### src/rtl/uart_rx_if.sv
`default_nettype none
// ============================================================================
// uart_rx_if : serial line, frame setup and received-byte bundle for uart_rx
// Rev 1.0
// ============================================================================
interface uart_rx_if;
   logic       rxd;
   logic [1:0] parity_mode;
   logic [7:0] data_out;
   logic       rx_valid;
   logic       parity_err;
   logic       frame_err;
   logic       busy;

   modport master (
      output rxd, parity_mode,
      input  data_out, rx_valid, parity_err, frame_err, busy
   );

   modport slave (
      input  rxd, parity_mode,
      output data_out, rx_valid, parity_err, frame_err, busy
   );
endinterface
`default_nettype wire

### src/rtl/uart_rx.sv
`default_nettype none
// ============================================================================
// uart_rx : 8N1/8E1/8O1 UART receiver with 2-flop line synchroniser
// Rev 1.0
// ============================================================================
module uart_rx #(
   parameter int CLKS_PER_BIT = 1
) (
   input wire      clk,
   input wire      rst_n,
   uart_rx_if.slave bus
);

   localparam int CNT_W = $clog2(CLKS_PER_BIT) + 1;
   localparam int MID   = (CLKS_PER_BIT - 1) / 2;
   localparam logic [CNT_W-1:0] C_LAST     = CNT_W'(CLKS_PER_BIT - 1);
   localparam logic [CNT_W-1:0] C_MID      = CNT_W'(MID);
   localparam logic [CNT_W-1:0] C_AFTER_T0 = (CLKS_PER_BIT == 1) ? '0 : CNT_W'(1);

   typedef enum logic [2:0] {
      S_IDLE      = 3'd0,
      S_START     = 3'd1,
      S_DATA      = 3'd2,
      S_PARITY    = 3'd3,
      S_STOP      = 3'd4,
      S_WAIT_IDLE = 3'd5
   } state_t;

   state_t           state;
   logic [1:0]       sync;
   logic [CNT_W-1:0] cnt;
   logic [2:0]       bit_cnt;
   logic [7:0]       shreg;
   logic [1:0]       mode;
   logic             par_err_q;

   logic rxd_s;
   logic sample;
   logic par_en;

   assign rxd_s  = sync[1];
   assign sample = (cnt == C_MID);
   assign par_en = mode[0] ^ mode[1];

   always_ff @(posedge clk or negedge rst_n) begin
      if (!rst_n) begin
         sync           <= 2'b11;
         state          <= S_IDLE;
         cnt            <= '0;
         bit_cnt        <= '0;
         shreg          <= '0;
         mode           <= '0;
         par_err_q      <= 1'b0;
         bus.data_out   <= '0;
         bus.rx_valid   <= 1'b0;
         bus.parity_err <= 1'b0;
         bus.frame_err  <= 1'b0;
         bus.busy       <= 1'b0;
      end else begin
         sync         <= {sync[0], bus.rxd};
         bus.rx_valid <= 1'b0;
         cnt          <= (cnt == C_LAST) ? '0 : cnt + CNT_W'(1);

         case (state)
            S_IDLE: begin
               // The detection cycle is phase 0 of the start bit.
               cnt <= C_AFTER_T0;
               if (!rxd_s) begin
                  mode     <= bus.parity_mode;
                  bus.busy <= 1'b1;
                  bit_cnt  <= '0;
                  // With a zero mid-point the start sample is this very cycle.
                  state    <= (C_MID == '0) ? S_DATA : S_START;
               end
            end

            S_START: begin
               if (sample) begin
                  if (rxd_s) begin
                     state    <= S_IDLE;
                     bus.busy <= 1'b0;
                  end else begin
                     state <= S_DATA;
                  end
               end
            end

            S_DATA: begin
               if (sample) begin
                  shreg   <= {rxd_s, shreg[7:1]};
                  bit_cnt <= bit_cnt + 3'd1;
                  if (bit_cnt == 3'd7) begin
                     state <= par_en ? S_PARITY : S_STOP;
                  end
               end
            end

            S_PARITY: begin
               if (sample) begin
                  // Odd mode (10) inverts the sense of the even check.
                  par_err_q <= (^shreg) ^ rxd_s ^ mode[1];
                  state     <= S_STOP;
               end
            end

            S_STOP: begin
               if (sample) begin
                  bus.data_out   <= shreg;
                  bus.parity_err <= par_en & par_err_q;
                  bus.frame_err  <= ~rxd_s;
                  bus.rx_valid   <= 1'b1;
                  if (rxd_s) begin
                     state    <= S_IDLE;
                     bus.busy <= 1'b0;
                  end else begin
                     state <= S_WAIT_IDLE;
                  end
               end
            end

            S_WAIT_IDLE: begin
               if (rxd_s) begin
                  state    <= S_IDLE;
                  bus.busy <= 1'b0;
               end
            end

            default: begin
               state    <= S_IDLE;
               bus.busy <= 1'b0;
            end
         endcase
      end
   end

endmodule
`default_nettype wire

### src/flat_wrapper.sv
// flat-port wrapper written by rule: the top's interface ports become plain ports
module uart_rx_flat 
#(
   parameter int CLKS_PER_BIT = 1
)
  (clk, rst_n, bus_rxd, bus_parity_mode, bus_data_out, bus_rx_valid, bus_parity_err, bus_frame_err, bus_busy);
  uart_rx_if bus_i ();
  input wire clk;
  input wire rst_n;
  input wire logic [$bits(bus_i.rxd)-1:0] bus_rxd;
  input wire logic [$bits(bus_i.parity_mode)-1:0] bus_parity_mode;
  output wire logic [$bits(bus_i.data_out)-1:0] bus_data_out;
  output wire logic [$bits(bus_i.rx_valid)-1:0] bus_rx_valid;
  output wire logic [$bits(bus_i.parity_err)-1:0] bus_parity_err;
  output wire logic [$bits(bus_i.frame_err)-1:0] bus_frame_err;
  output wire logic [$bits(bus_i.busy)-1:0] bus_busy;
  assign bus_i.rxd = bus_rxd;
  assign bus_i.parity_mode = bus_parity_mode;
  assign bus_data_out = bus_i.data_out;
  assign bus_rx_valid = bus_i.rx_valid;
  assign bus_parity_err = bus_i.parity_err;
  assign bus_frame_err = bus_i.frame_err;
  assign bus_busy = bus_i.busy;
  uart_rx #(.CLKS_PER_BIT(CLKS_PER_BIT)) u_core (.clk(clk), .rst_n(rst_n), .bus(bus_i));
endmodule
### config.mk
export PLATFORM = asap7
export DESIGN_NAME = uart_rx_flat
export DESIGN_NICKNAME = d
export VERILOG_FILES = /design/src/rtl/uart_rx_if.sv /design/src/rtl/uart_rx.sv /design/src/flat_wrapper.sv
export SDC_FILE = /design/constraint.sdc
export NUM_CORES = 1
export LEC_CHECK = 0
export BUFFER_PORTS_ARGS = -buffer_cell BUFx4_ASAP7_75t_R
export CAP_MARGIN = 20
export CORE_MARGIN = 1
export CORE_UTILIZATION = 49
export CORNER = BC
export DETAILED_ROUTE_END_ITERATION = 8
export GPL_TIMING_DRIVEN = 0
export PLACE_DENSITY = 0.77
export SLEW_MARGIN = 0
export SYNTH_ARGS = -nofsm -noshare
export SYNTH_HDL_FRONTEND = slang
export SYNTH_SLANG_ARGS = --single-unit
### constraint.sdc
# times in ps, capacitances in fF
create_clock -name clk -period 190 [get_ports clk]
set_clock_uncertainty 15 [all_clocks]
set_input_delay 9.5 -clock clk [delete_from_list [all_inputs] [get_ports clk]]
set_output_delay 9.5 -clock clk [all_outputs]
set_load 2 [all_outputs]
==> key figures, run 1 <==
Layout
  – Fillers: between 200 and 250
  – Ratio of cells with drive above 1 in the final layout: 0.3544
  – Synth-to-Final Area Change: 26.90%
  – Sequential Area: 11.75 um2
  – Final Instance Area: 27.64 um2
  – Multi-input logic area: 8.573 um2
  – ANT cells: 0
  – Nets: 212

Setup path
  – Arr. time, crit path: 195 ps
  – Crit path kind: flop to flop
  – Crit path from: u_core.state[1]$_DFFE_PN0P_
  – RR Startpoint: u_core.state[1]$_DFFE_PN0P_
  – CP max-delay cell: DFFASRHQNx1
  – CP Capture Type: flop
  – Worst-path maximum fanout: 6
  – CP top delay family: simple AND/OR/NAND/NOR gates
  – Critical-path cell list: NAND2x1 > NOR2x1 > OR2x2 > OAI21x1 > OA21x2
  – Startpoint Class: flop
  – Required time worst endpoint: 198 ps
  – Slowest stage delay, CP: roughly 60 ps
  – CP Buf/Inv Count: 0

CTS
  – Clock tree buffer depth: 2
  – # clock sinks: 31
  – Clock root buffer: BUFx2
  – CTS tree: done
  – Cts bufs inserted: 5
  – Worst skew pair latency: 36 ps
  – H-tree depth: 2
  – Clock-pin slew on the worst setup and hold paths: 20 ps

Drt
  – Starting DRT DRC Count: 23
  – Routed length per instance: ~1.3 um
  – Final WL: approximately 330 um
  – Detail Route Antenna Nets: 0
  – Via count: roughly 1400
  – DRT Pass-1 Iters: 2
  – DR DRC count: 0
  – Vias per std cell: 5.370

Timing
  – Final Max Slew Viols: 0
  – Max-slew headroom: 0.6904
  – F_max: 5352 MHz
  – Final worst setup slack: 3.157 ps
  – Final setup violation count: 0
  – Setup tns final: 0 ps
  – Endpoints failing hold: 0
  – Fin crit share: 0.9834
  – Unrepaired setup endpoints after global routing: no
  – Worst slew pin tran: 99.09 ps
  – Min cycle time layout: 186.8 ps

Synthesis
  – Mapped Cells: 140
  – Sequential area share after synthesis: 0.5395
  – Synthesis warning total: 1
  – Yosys reg bits: 31
  – Mapped cell area: 21.78 um2
  – Synth Area per Inst: between 0.15 and 0.2 um2
  – Netlist cell types: 24

Placement
  – Port buffer count: 16
  – Post-Place Worst Slack: 6.664 ps
  – HPWL after DPL: about 230 um
  – Placed inst area: 26.13 um2
  – Routability cong.: around 0.5

Floorplan
  – Boundary Pins: 17
  – Row count: 24
  – Width of the die: 8.667 um
  – DIE HEIGHT: 8.667 um
  – Initial Util: 0.5103
  – Die area: 75.12 um2
  – Core ar.: 42.69 um2

Pwr
  – PwrDens: 48060 mW/mm2
  – Max IR drop VDD: 9586 uV
  – Leak: 14.02 nW

Global route
  – Largest net degree at the start of global routing: 32
  – First-pass GRT wire length: 562 um
  – Total GRT Usage: 0.05825
  – GRT Residual Overflow: 0
  – Number of global-route vias before repair: 1314

Run status
  – Status: finished clean

Job
  – Total of max-cap violations: 0

Hold path
  – Hold Path Class: input port to asynchronous set/reset pin
## power by group
part,internal (mW),switching [mW]
clock network,0.0422,0.0758
logic,0.403,0.321
registers,0.391,0.0947
total,0.837,0.492
## repair_timing
item	CTS	global route
hold buffers	10	0
hold endpoints to repair	34	0
gates resized for setup	0	0
setup buffers	0	4
setup endpoints to repair	0	10
## cells in the mapped netlist
| cell type | n | area, um2 |
|---|---|---|
| INVx2 | 1 | 0.05832 |
| NAND2x1 | 13 | 1.137 |
| BUFx6f | 1 | 0.1458 |
| OA21x2 | 12 | 1.225 |
| TIEHIx1 | 1 | 0.04374 |
| AO32x1 | 1 | 0.1166 |
| AND3x1 | 3 | 0.2624 |
| OR3x2 | 1 | 0.1021 |
| INVx4 | 1 | 0.08748 |
| XNOR2x1 | 5 | 0.8748 |
| OAI21x1 | 3 | 0.3499 |
| XNOR2x2 | 3 | 0.4811 |
| XOR2x2 | 2 | 0.3208 |
| BUFx2 | 1 | 0.07290 |
| DFFASRHQNx1 | 31 | 11.75 |
| BUFx3 | 2 | 0.1750 |
| AO21x1 | 8 | 0.6998 |
| NOR2x1 | 6 | 0.5249 |
| AND2x2 | 11 | 0.9623 |
| AO221x1 | 1 | 0.1458 |
| OR3x1 | 3 | 0.2624 |
| OR2x2 | 2 | 0.1750 |
| INVx1 | 20 | 0.8748 |
| AOI21x1 | 8 | 0.9331 |
## tightest hold or removal path: cells and delay by family
| family | cells | cell delay, ps |
|---|---|---|
| buffers and inverters | 3 | 71 |
## worst paths after layout
path                                                       to  slack, ps  cells after the start
max in group asynchronous            u_core.sync[0]$_DFF_PN1_        117                      3
min reg2reg                          u_core.sync[1]$_DFF_PN1_         17                      1
max reg2reg                     u_core.bit_cnt[1]$_DFFE_PN0P_          3                      5
max                             u_core.bit_cnt[1]$_DFFE_PN0P_          3                      5
min in group clk                   u_core.mode[0]$_DFFE_PN0P_          3                      4
min                        u_core.bus.data_out[7]$_DFFE_PN0P_        0.5                      3
## routing by layer
metal,routed length [um],vias to the layer above,track usage
M7,0,-,0
M6,0,0,0
M5,14,0,0.02432
M4,24,15,0.02377
M3,167,66,0.1163
M2,118,755,0.1206
M1,-,528,-
## cells in the final DEF, fill, tap and decap left out, drive strengths merged
cell | synthesis | final
OR2 | 2 | 2
AO21 | 8 | 8
AO221 | 1 | 1
AND3 | 3 | 3
INV | 22 | 22
OR3 | 4 | 4
AND2 | 11 | 11
NAND2 | 13 | 13
BUF | 4 | 40
NOR2 | 6 | 6
AO32 | 1 | 1
DFFASRHQN | 31 | 31
XNOR2 | 8 | 8
XOR2 | 2 | 2
OAI21 | 3 | 3
TIEHI | 1 | 31
AOI21 | 8 | 8
OA21 | 12 | 12
## logic make-up (layout without fill, tap and decap cells)
logic type	after synthesis	count (layout)	synth area share
compound gates	33	33	0.1593
xor+xnor	10	10	0.07697
flops	31	31	0.5395
other cells	1	31	0.002008
buf+inv	26	62	0.06493
simple gates	39	39	0.1573
## layout make-up
class,instances,share of cell area
timing repair buffer,30,0.09810
clock buffer,6,0.01582
buffer,4,0.01424
inverter,22,0.03692
tap,48,0.05063
tie,31,0.04905
multi-input combinational,82,0.3101
sequential,31,0.4251
## through the flow
step	util	power [mW]	hold WS [ps]	cells
2_1_floorplan	-	1.072	-31.29	170
3_3_place_gp	0.6120	1.186	0.8126	234
3_5_place_dp	0.6120	1.198	0.8058	234
4_1_cts	0.6393	1.322	0.8509	250
5_1_grt	0.6475	1.374	0.8687	254
6_report	0.6475	1.329	0.5153	254
## registers in the layout, indices dropped and copies added, names as in the netlist
name,flops
u_core.bus.data_out,8
u_core.shreg,8
u_core.bit_cnt,3
u_core.mode,2
u_core.bus.parity_err,1
u_core.bus.rx_valid,1
u_core.bus.frame_err,1
u_core.bus.busy,1
u_core.sync,2
u_core.state,3
u_core.par_err_q,1
Power figures use the tool's default switching activity.
==> run 2: changes to the inputs <==
--- a/config.mk
+++ b/config.mk
@@ -8,11 +8,11 @@
 export BUFFER_PORTS_ARGS = -buffer_cell BUFx4_ASAP7_75t_R
 export CAP_MARGIN = 20
 export CORE_MARGIN = 1
-export CORE_UTILIZATION = 49
+export CORE_UTILIZATION = 58
 export CORNER = BC
 export DETAILED_ROUTE_END_ITERATION = 8
 export GPL_TIMING_DRIVEN = 0
-export PLACE_DENSITY = 0.77
+export PLACE_DENSITY = 0.87
 export SLEW_MARGIN = 0
 export SYNTH_ARGS = -nofsm -noshare
 export SYNTH_HDL_FRONTEND = slang
==> run 2 against run 1 <==
Register-to-register slack barely moved. Core utilization rose by 13 points. Combinational power increased by 1%. Wire length rose by 4.0%. Global-route usage is 1.0 points higher. Critical endpoint unchanged. Largest cell class unchanged.
==> key figures, run 2 (synthesis gave the netlist of run 1 again) <==
Run status
  – Status: finished clean

Floorplan
  – Initial Util: 0.6010 (+0.09072)
  – DIE HEIGHT: 8.128 um (-6.2%)
  – Width of the die: 8.128 um (-6.2%)
  – Boundary Pins: 17 (unchanged)
  – Row count: 22 (-8.3%)
  – Die area: 66.06 um2 (-12%)
  – Core ar.: 36.25 um2 (-15%)

Global route
  – Total GRT Usage: 0.06856 (+0.01030)
  – Number of global-route vias before repair: 1333 (+1.4%)
  – Largest net degree at the start of global routing: 32 (unchanged)
  – First-pass GRT wire length: 566 um (+0.71%)
  – GRT Residual Overflow: 0 (unchanged)

Layout
  – Nets: 214 (+0.94%)
  – Ratio of cells with drive above 1 in the final layout: 0.3667 (+0.01230)
  – Regs by FF count: u_core.bus.data_out: 8 flops, u_core.shreg: 8 flops
  – ANT cells: 0 (unchanged)
  – Non-Filler Instances: 254 (unchanged)
  – Synth-to-Final Area Change: 28.91%
  – Commonest non-fill, non-tap cells in the layout: DFFASRHQNx1 (31), TIEHIx1 (31), INVx1 (20), BUFx2 (18), BUFx4 (16)

Drt
  – Via count: 1420 (+4.1%)
  – Vias per std cell: 5.591 (+4.1%)
  – Detail Route Antenna Nets: 0 (unchanged)
  – DR DRC count: 0 (unchanged)
  – DRT Pass-1 Iters: 2 (unchanged)
  – DR WL M3: 173 um (+3.6%)
  – M2 Wirelength: 122 um (+3.4%)
  – Starting DRT DRC Count: 34 (+48%)
  – Routed length per instance: 1.331 um (+4.0%)
  – Routed length on M4: 27 um (+13%)
  – Final WL: 338 um (+4.0%)

Timing
  – Unrepaired setup endpoints after global routing: no
  – Fin crit share: 0.9892 (+0.005779)
  – Endpoints failing hold: 0 (unchanged)
  – Final Max Slew Viols: 0 (unchanged)
  – Final hold slack: 6.736 ps (+6.221 ps)
  – Final setup violation count: 0 (unchanged)
  – F_max: 5321 MHz (-0.58%)
  – Worst slew pin tran: 96.79 ps (-2.298 ps)
  – Final worst setup slack: 2.059 ps (-1.098 ps)
  – Setup tns final: 0 ps (unchanged)
  – Min cycle time layout: 187.9 ps (+1.098 ps)
  – Max-slew headroom: 0.6975 (+0.007182)

Setup path
  – CP Capture Type: flop
  – CP Buf/Inv Count: 0 (unchanged)
  – Critical-path cell list: NAND2x1 > NOR2x1 > OR2x2 > OAI21x1 > OA21x2
  – R2R cell count: 5 (unchanged)
  – Critical path endpoint: u_core.bit_cnt[1]$_DFFE_PN0P_
  – Required time worst endpoint: 199 ps (about the same)
  – CP max-delay cell: DFFASRHQNx1
  – R2r endpoint: u_core.bit_cnt[1]$_DFFE_PN0P_
  – Crit path kind: flop to flop
  – Reg2reg setup slack: 2 ps (about the same)
  – Startpoint Class: flop
  – RR Startpoint: u_core.state[2]$_DFFE_PN0P_
  – Critical path depth: 5 (unchanged)
  – CP top delay family: simple AND/OR/NAND/NOR gates
  – Worst-path maximum fanout: 7 (+1)
  – Crit path from: u_core.state[2]$_DFFE_PN0P_
  – Slowest stage delay, CP: 60 ps (about the same)
  – Arr. time, crit path: 197 ps (+2 ps)

CTS
  – Cts repair resizes: 0 (unchanged)
  – Clock-pin slew on the worst setup and hold paths: 23 ps (+3 ps)
  – Clock root buffer: BUFx2
  – Worst skew pair latency: 38 ps (+2 ps)
  – Cts bufs inserted: 5 (unchanged)
  – # clock sinks: 31 (unchanged)
  – Clock tree buffer depth: 2 (unchanged)
  – CTS tree: done
  – H-tree depth: 2 (unchanged)

Job
  – Total of max-cap violations: 0 (unchanged)

Pwr
  – Comb power frac: 0.523 (-0.022)
  – Int Pwr: 893.9 uW (+6.8%)
  – PwrDens: 49960 mW/mm2 (+4.0%)
  – Total power draw: 1.403 mW (+5.6%)
  – Max IR drop VDD: 15180 uV (+58%)
  – P_sw: 509.1 uW (+3.5%)
  – Switching share of power: 0.3629 (-0.007242)
  – Leak: 14.44 nW (+3.0%)
  – Clock Power Share: 0.131 (+0.042)
  – Flop pwr share: 0.346 (-0.020)

Hold path
  – Hold Path Class: input port to flop

Placement
  – DP Cell Count: 230 (-1.7%)
  – Routability cong.: 0.4921 (+0.45%)
  – Port buffer count: 16 (unchanged)
  – HPWL after DPL: 244.6 um (+5.0%)
  – Post-Place Worst Slack: 6.458 ps (-0.2059 ps)
## run 2: layer usage
metal,up-vias,global-route usage,share of wire
M1,536,-,-
M2,798,0.1385,0.36
M3,68,0.1386,0.51
M4,18,0.02747,0.080
M5,0,0.03277,0.044
M6,0,0,0
M7,-,0,0
## run 2: cell type report
| type | instances | area, um2 |
|---|---|---|
| clock inverter | 1 | 0.07290 |
| sequential | 31 | 11.75 |
| multi-input combinational | 82 | 8.573 |
| tap | 44 | 1.283 |
| clock buffer | 7 | 0.7727 |
| timing repair buffer | 32 | 2.858 |
| fill | 179 | 8.165 |
| buffer | 4 | 0.3937 |
| inverter | 22 | 1.021 |
| tie | 31 | 1.356 |
## run 2: power by group through the flow
stage / Sequential (mW) / Clock [mW] / Combinational (mW)
after floorplan: 0.485 / 0 / 0.587
after global placement: 0.494 / 0 / 0.690
after detailed placement: 0.497 / 0 / 0.703
after CTS: 0.489 / 0.185 / 0.716
after global routing: 0.492 / 0.193 / 0.760
final: 0.486 / 0.183 / 0.734
## run 2: worst min-delay path, stage by stage
cell   delay (ps)
BUFx2          10
BUFx2          12
BUFx2          12
BUFx4          17
BUFx2          13
## run 2: worst min-delay path by stage
stage                            start                         end  slack (ps)  cells past startpoint
floorplan                        rst_n    u_core.sync[0]$_DFF_PN1_         -31                      0
global placement               bus_rxd    u_core.sync[0]$_DFF_PN1_         0.8                      1
detailed placement             bus_rxd    u_core.sync[0]$_DFF_PN1_         0.8                      1
CTS                 bus_parity_mode[0]  u_core.mode[0]$_DFFE_PN0P_         0.2                      4
global route                   bus_rxd    u_core.sync[0]$_DFF_PN1_           5                      5
finish                         bus_rxd    u_core.sync[0]$_DFF_PN1_           7                      5
## run 2: stage by stage
| stage | util | area [um2] |
|---|---|---|
| after floorplan | - | 23.09 |
| after global placement | 0.7176 | 26.01 |
| after detailed placement | 0.7176 | 26.01 |
| after CTS | 0.7631 | 27.66 |
| after global routing | 0.7747 | 28.08 |
| final | 0.7747 | 28.08 |
## run 2: timing repair
item                                   CTS  global route
endpoints found under the hold margin   34             1
hold buffers                            11             1
setup endpoints to repair                0            11
setup buffers                            0             4
==> run 3: changes to the inputs <==
--- a/config.mk
+++ b/config.mk
@@ -5,7 +5,7 @@
 export SDC_FILE = /design/constraint.sdc
 export NUM_CORES = 1
 export LEC_CHECK = 0
-export BUFFER_PORTS_ARGS = -buffer_cell BUFx4_ASAP7_75t_R
+export BUFFER_PORTS_ARGS = -buffer_cell BUFx2_ASAP7_75t_R
 export CAP_MARGIN = 20
 export CORE_MARGIN = 1
 export CORE_UTILIZATION = 58
==> run 3 against run 2 <==
Sequential share of layout area is 0.75 points higher. Worst setup slack better by 2.0 ps. Clock power shrank 9.8%. Worst hold slack got worse by 2.8 ps. Die area unchanged. Sequential power hardly changed. Largest cell class unchanged.
==> key figures, run 3 (synthesis gave the netlist of run 1 again) <==
Global route
  – Largest net degree at the start of global routing: 32 (unchanged)
  – First-pass GRT wire length: 544 um (-3.9%)
  – GRT Residual Overflow: 0 (unchanged)
  – Total GRT Usage: 0.06546 (-0.003093)
  – Number of global-route vias before repair: 1294 (-2.9%)

Layout
  – Non-Filler Instances: 255 (+0.39%)
  – ANT cells: 0 (unchanged)
  – Commonest non-fill, non-tap cell in the layout: BUFx2
  – Final Instance Area: 27.59 um2 (-1.8%)
  – Sequential Area: 11.75 um2 (unchanged)
  – Synth-to-Final Area Change: 26.64%
  – Fillers: 174 (-2.8%)
  – Nets: 215 (+0.47%)
  – Multi-input logic area: 8.573 um2 (unchanged)
  – Commonest non-fill, non-tap cells in the layout: BUFx2 (37), DFFASRHQNx1 (31), TIEHIx1 (31), INVx1 (20), NAND2x1 (13)
  – Regs by FF count: u_core.bus.data_out: 8 flops, u_core.shreg: 8 flops
  – Ratio of cells with drive above 1 in the final layout: 0.3697 (+0.003002)

CTS
  – Cts repair resizes: 0 (unchanged)
  – Clock root buffer: BUFx2
  – Cts bufs inserted: 5 (unchanged)
  – CTS tree: done
  – Worst skew pair latency: 37 ps (about the same)
  – Clock tree buffer depth: 2 (unchanged)
  – Clock-pin slew on the worst setup and hold paths: 21 ps (-2 ps)
  – # clock sinks: 31 (unchanged)
  – H-tree depth: 2 (unchanged)

Setup path
  – CP Buf/Inv Count: 0 (unchanged)
  – R2R cell count: 5 (unchanged)
  – Startpoint Class: flop
  – Required time worst endpoint: 199 ps (about the same)
  – Worst-path maximum fanout: 5 (-2)
  – CP max-delay cell: DFFASRHQNx1
  – R2r endpoint: u_core.par_err_q$_DFFE_PN0P_
  – CP Capture Type: flop
  – RR Startpoint: u_core.sync[1]$_DFF_PN1_
  – CP dominant cell by count: XNOR2x1
  – Crit path kind: flop to flop
  – Reg2reg setup slack: 4 ps (+2 ps)
  – Slowest stage delay, CP: 58 ps (-2 ps)
  – Arr. time, crit path: 195 ps (-2 ps)
  – Critical-path cell list: XNOR2x1 > XNOR2x1 > XNOR2x1 > XNOR2x1 > OA21x2
  – CP top delay family: XOR/XNOR gates

Timing
  – Endpoints failing hold: 0 (unchanged)
  – Final worst setup slack: 4.063 ps (+2.004 ps)
  – F_max: 5378 MHz (+1.1%)
  – Fin crit share: 0.9786 (-0.01055)
  – Max-slew headroom: 0.6786 (-0.01897)
  – Final setup violation count: 0 (unchanged)
  – Worst slew pin tran: 102.9 ps (+6.069 ps)
  – Unrepaired setup endpoints after global routing: no
  – Final hold slack: 3.922 ps (-2.814 ps)
  – Setup tns final: 0 ps (unchanged)
  – Final Max Slew Viols: 0 (unchanged)
  – Min cycle time layout: 185.9 ps (-2.004 ps)

Drt
  – Routed length on M4: 30 um (+11%)
  – Vias per std cell: 5.455 (-2.4%)
  – DR WL M3: 174 um (+0.58%)
  – Final WL: 332 um (-1.8%)
  – Starting DRT DRC Count: 24 (-29%)
  – DR DRC count: 0 (unchanged)
  – M2 Wirelength: 115 um (-5.7%)
  – Routed length per instance: 1.302 um (-2.2%)
  – Detail Route Antenna Nets: 0 (unchanged)
  – DRT Pass-1 Iters: 2 (unchanged)
  – Via count: 1391 (-2.0%)

Run status
  – Status: finished clean

Floorplan
  – Die area: 66.06 um2 (unchanged)
  – DIE HEIGHT: 8.128 um (unchanged)
  – Core ar.: 36.25 um2 (unchanged)
  – Row count: 22 (unchanged)
  – Boundary Pins: 17 (unchanged)
  – Initial Util: 0.6010 (unchanged)
  – Width of the die: 8.128 um (unchanged)

Placement
  – Port buffer count: 16 (unchanged)
  – DP Cell Count: 230 (unchanged)
  – Placed inst area: 25.54 um2 (-1.8%)
  – HPWL after DPL: 232.2 um (-5.1%)
  – Routability cong.: 0.4934 (+0.26%)
  – Post-Place Worst Slack: 6.616 ps (+0.1583 ps)

Pwr
  – PwrDens: 49170 mW/mm2 (-1.6%)
  – Leak: 13.73 nW (-4.9%)
  – Max IR drop VDD: 14330 uV (-5.6%)

Hold path
  – Hold EP: u_core.mode[1]$_DFFE_PN0P_
  – Hold Path Class: input port to flop
  – Hold Path Depth: 5 (unchanged)
  – Hold Startpoint: bus_parity_mode[1]

Job
  – Total of max-cap violations: 0 (unchanged)
[run 3: changes by cell type in the layout (fill, tap and decap cells not counted), sizes merged]
cell  before  now
BUF       43   45
INV       23   22
[run 3: per-stage QoR]
step	utilization	total power [mW]
after global routing	0.7611	1.400
final	0.7611	1.356
after floorplan	-	1.072
after detailed placement	0.7047	1.172
after global placement	0.7047	1.157
after CTS	0.7494	1.343
[run 3: area by class of cell]
class,instances,area share
Sequential cell,31,0.4260
Multi-Input combinational cell,82,0.3108
Timing Repair Buffer,33,0.08932
Tie cell,31,0.04915
Tap cell,44,0.04651
Inverter,22,0.03700
Clock buffer,8,0.02696
Buffer,4,0.01427
[run 3: worst max path at each step]
| stage | start | endpoint | slack [ps] | cells after the start |
|---|---|---|---|---|
| after global placement | u_core.state[1]$_DFFE_PN0P_ | u_core.bit_cnt[1]$_DFFE_PN0P_ | 8 | 5 |
| after floorplan | u_core.sync[1]$_DFF_PN1_ | u_core.par_err_q$_DFFE_PN0P_ | 15 | 5 |
| after CTS | u_core.state[0]$_DFFE_PN0P_ | u_core.shreg[0]$_DFFE_PN0P_ | 3 | 5 |
| final | u_core.sync[1]$_DFF_PN1_ | u_core.par_err_q$_DFFE_PN0P_ | 4 | 5 |
| after detailed placement | u_core.state[0]$_DFFE_PN0P_ | u_core.shreg[0]$_DFFE_PN0P_ | 7 | 5 |
| after global routing | u_core.sync[1]$_DFF_PN1_ | u_core.bit_cnt[2]$_DFFE_PN0P_ | 1 | 5 |
[run 3: worst reg2reg max path: stages, from the launching register on]
cell	delay, ps
DFFASRHQNx1	58
XNOR2x1	25
XNOR2x1	21
XNOR2x1	19
XNOR2x1	18
OA21x2	17
[run 3: metal layers]
metal	vias up	global-route usage	share of wire
M1	536	-	-
M2	769	0.1309	0.35
M3	69	0.1290	0.52
M4	17	0.03184	0.090
M5	0	0.03145	0.036
M6	0	0	0
M7	-	0	0
[run 3: timing repair]
item / 4_1_cts / 5_1_grt
hold endpoints to repair: 34 / 1
hold buffers: 12 / 1
setup buffers: 0 / 4
endpoints found under the setup margin: 0 / 11
[run 3: power by group]
part           switching, mW  internal (mW)  total, mW
clock network         0.0807         0.0839      0.165
logic                  0.326          0.382      0.707
registers             0.0937          0.391      0.485
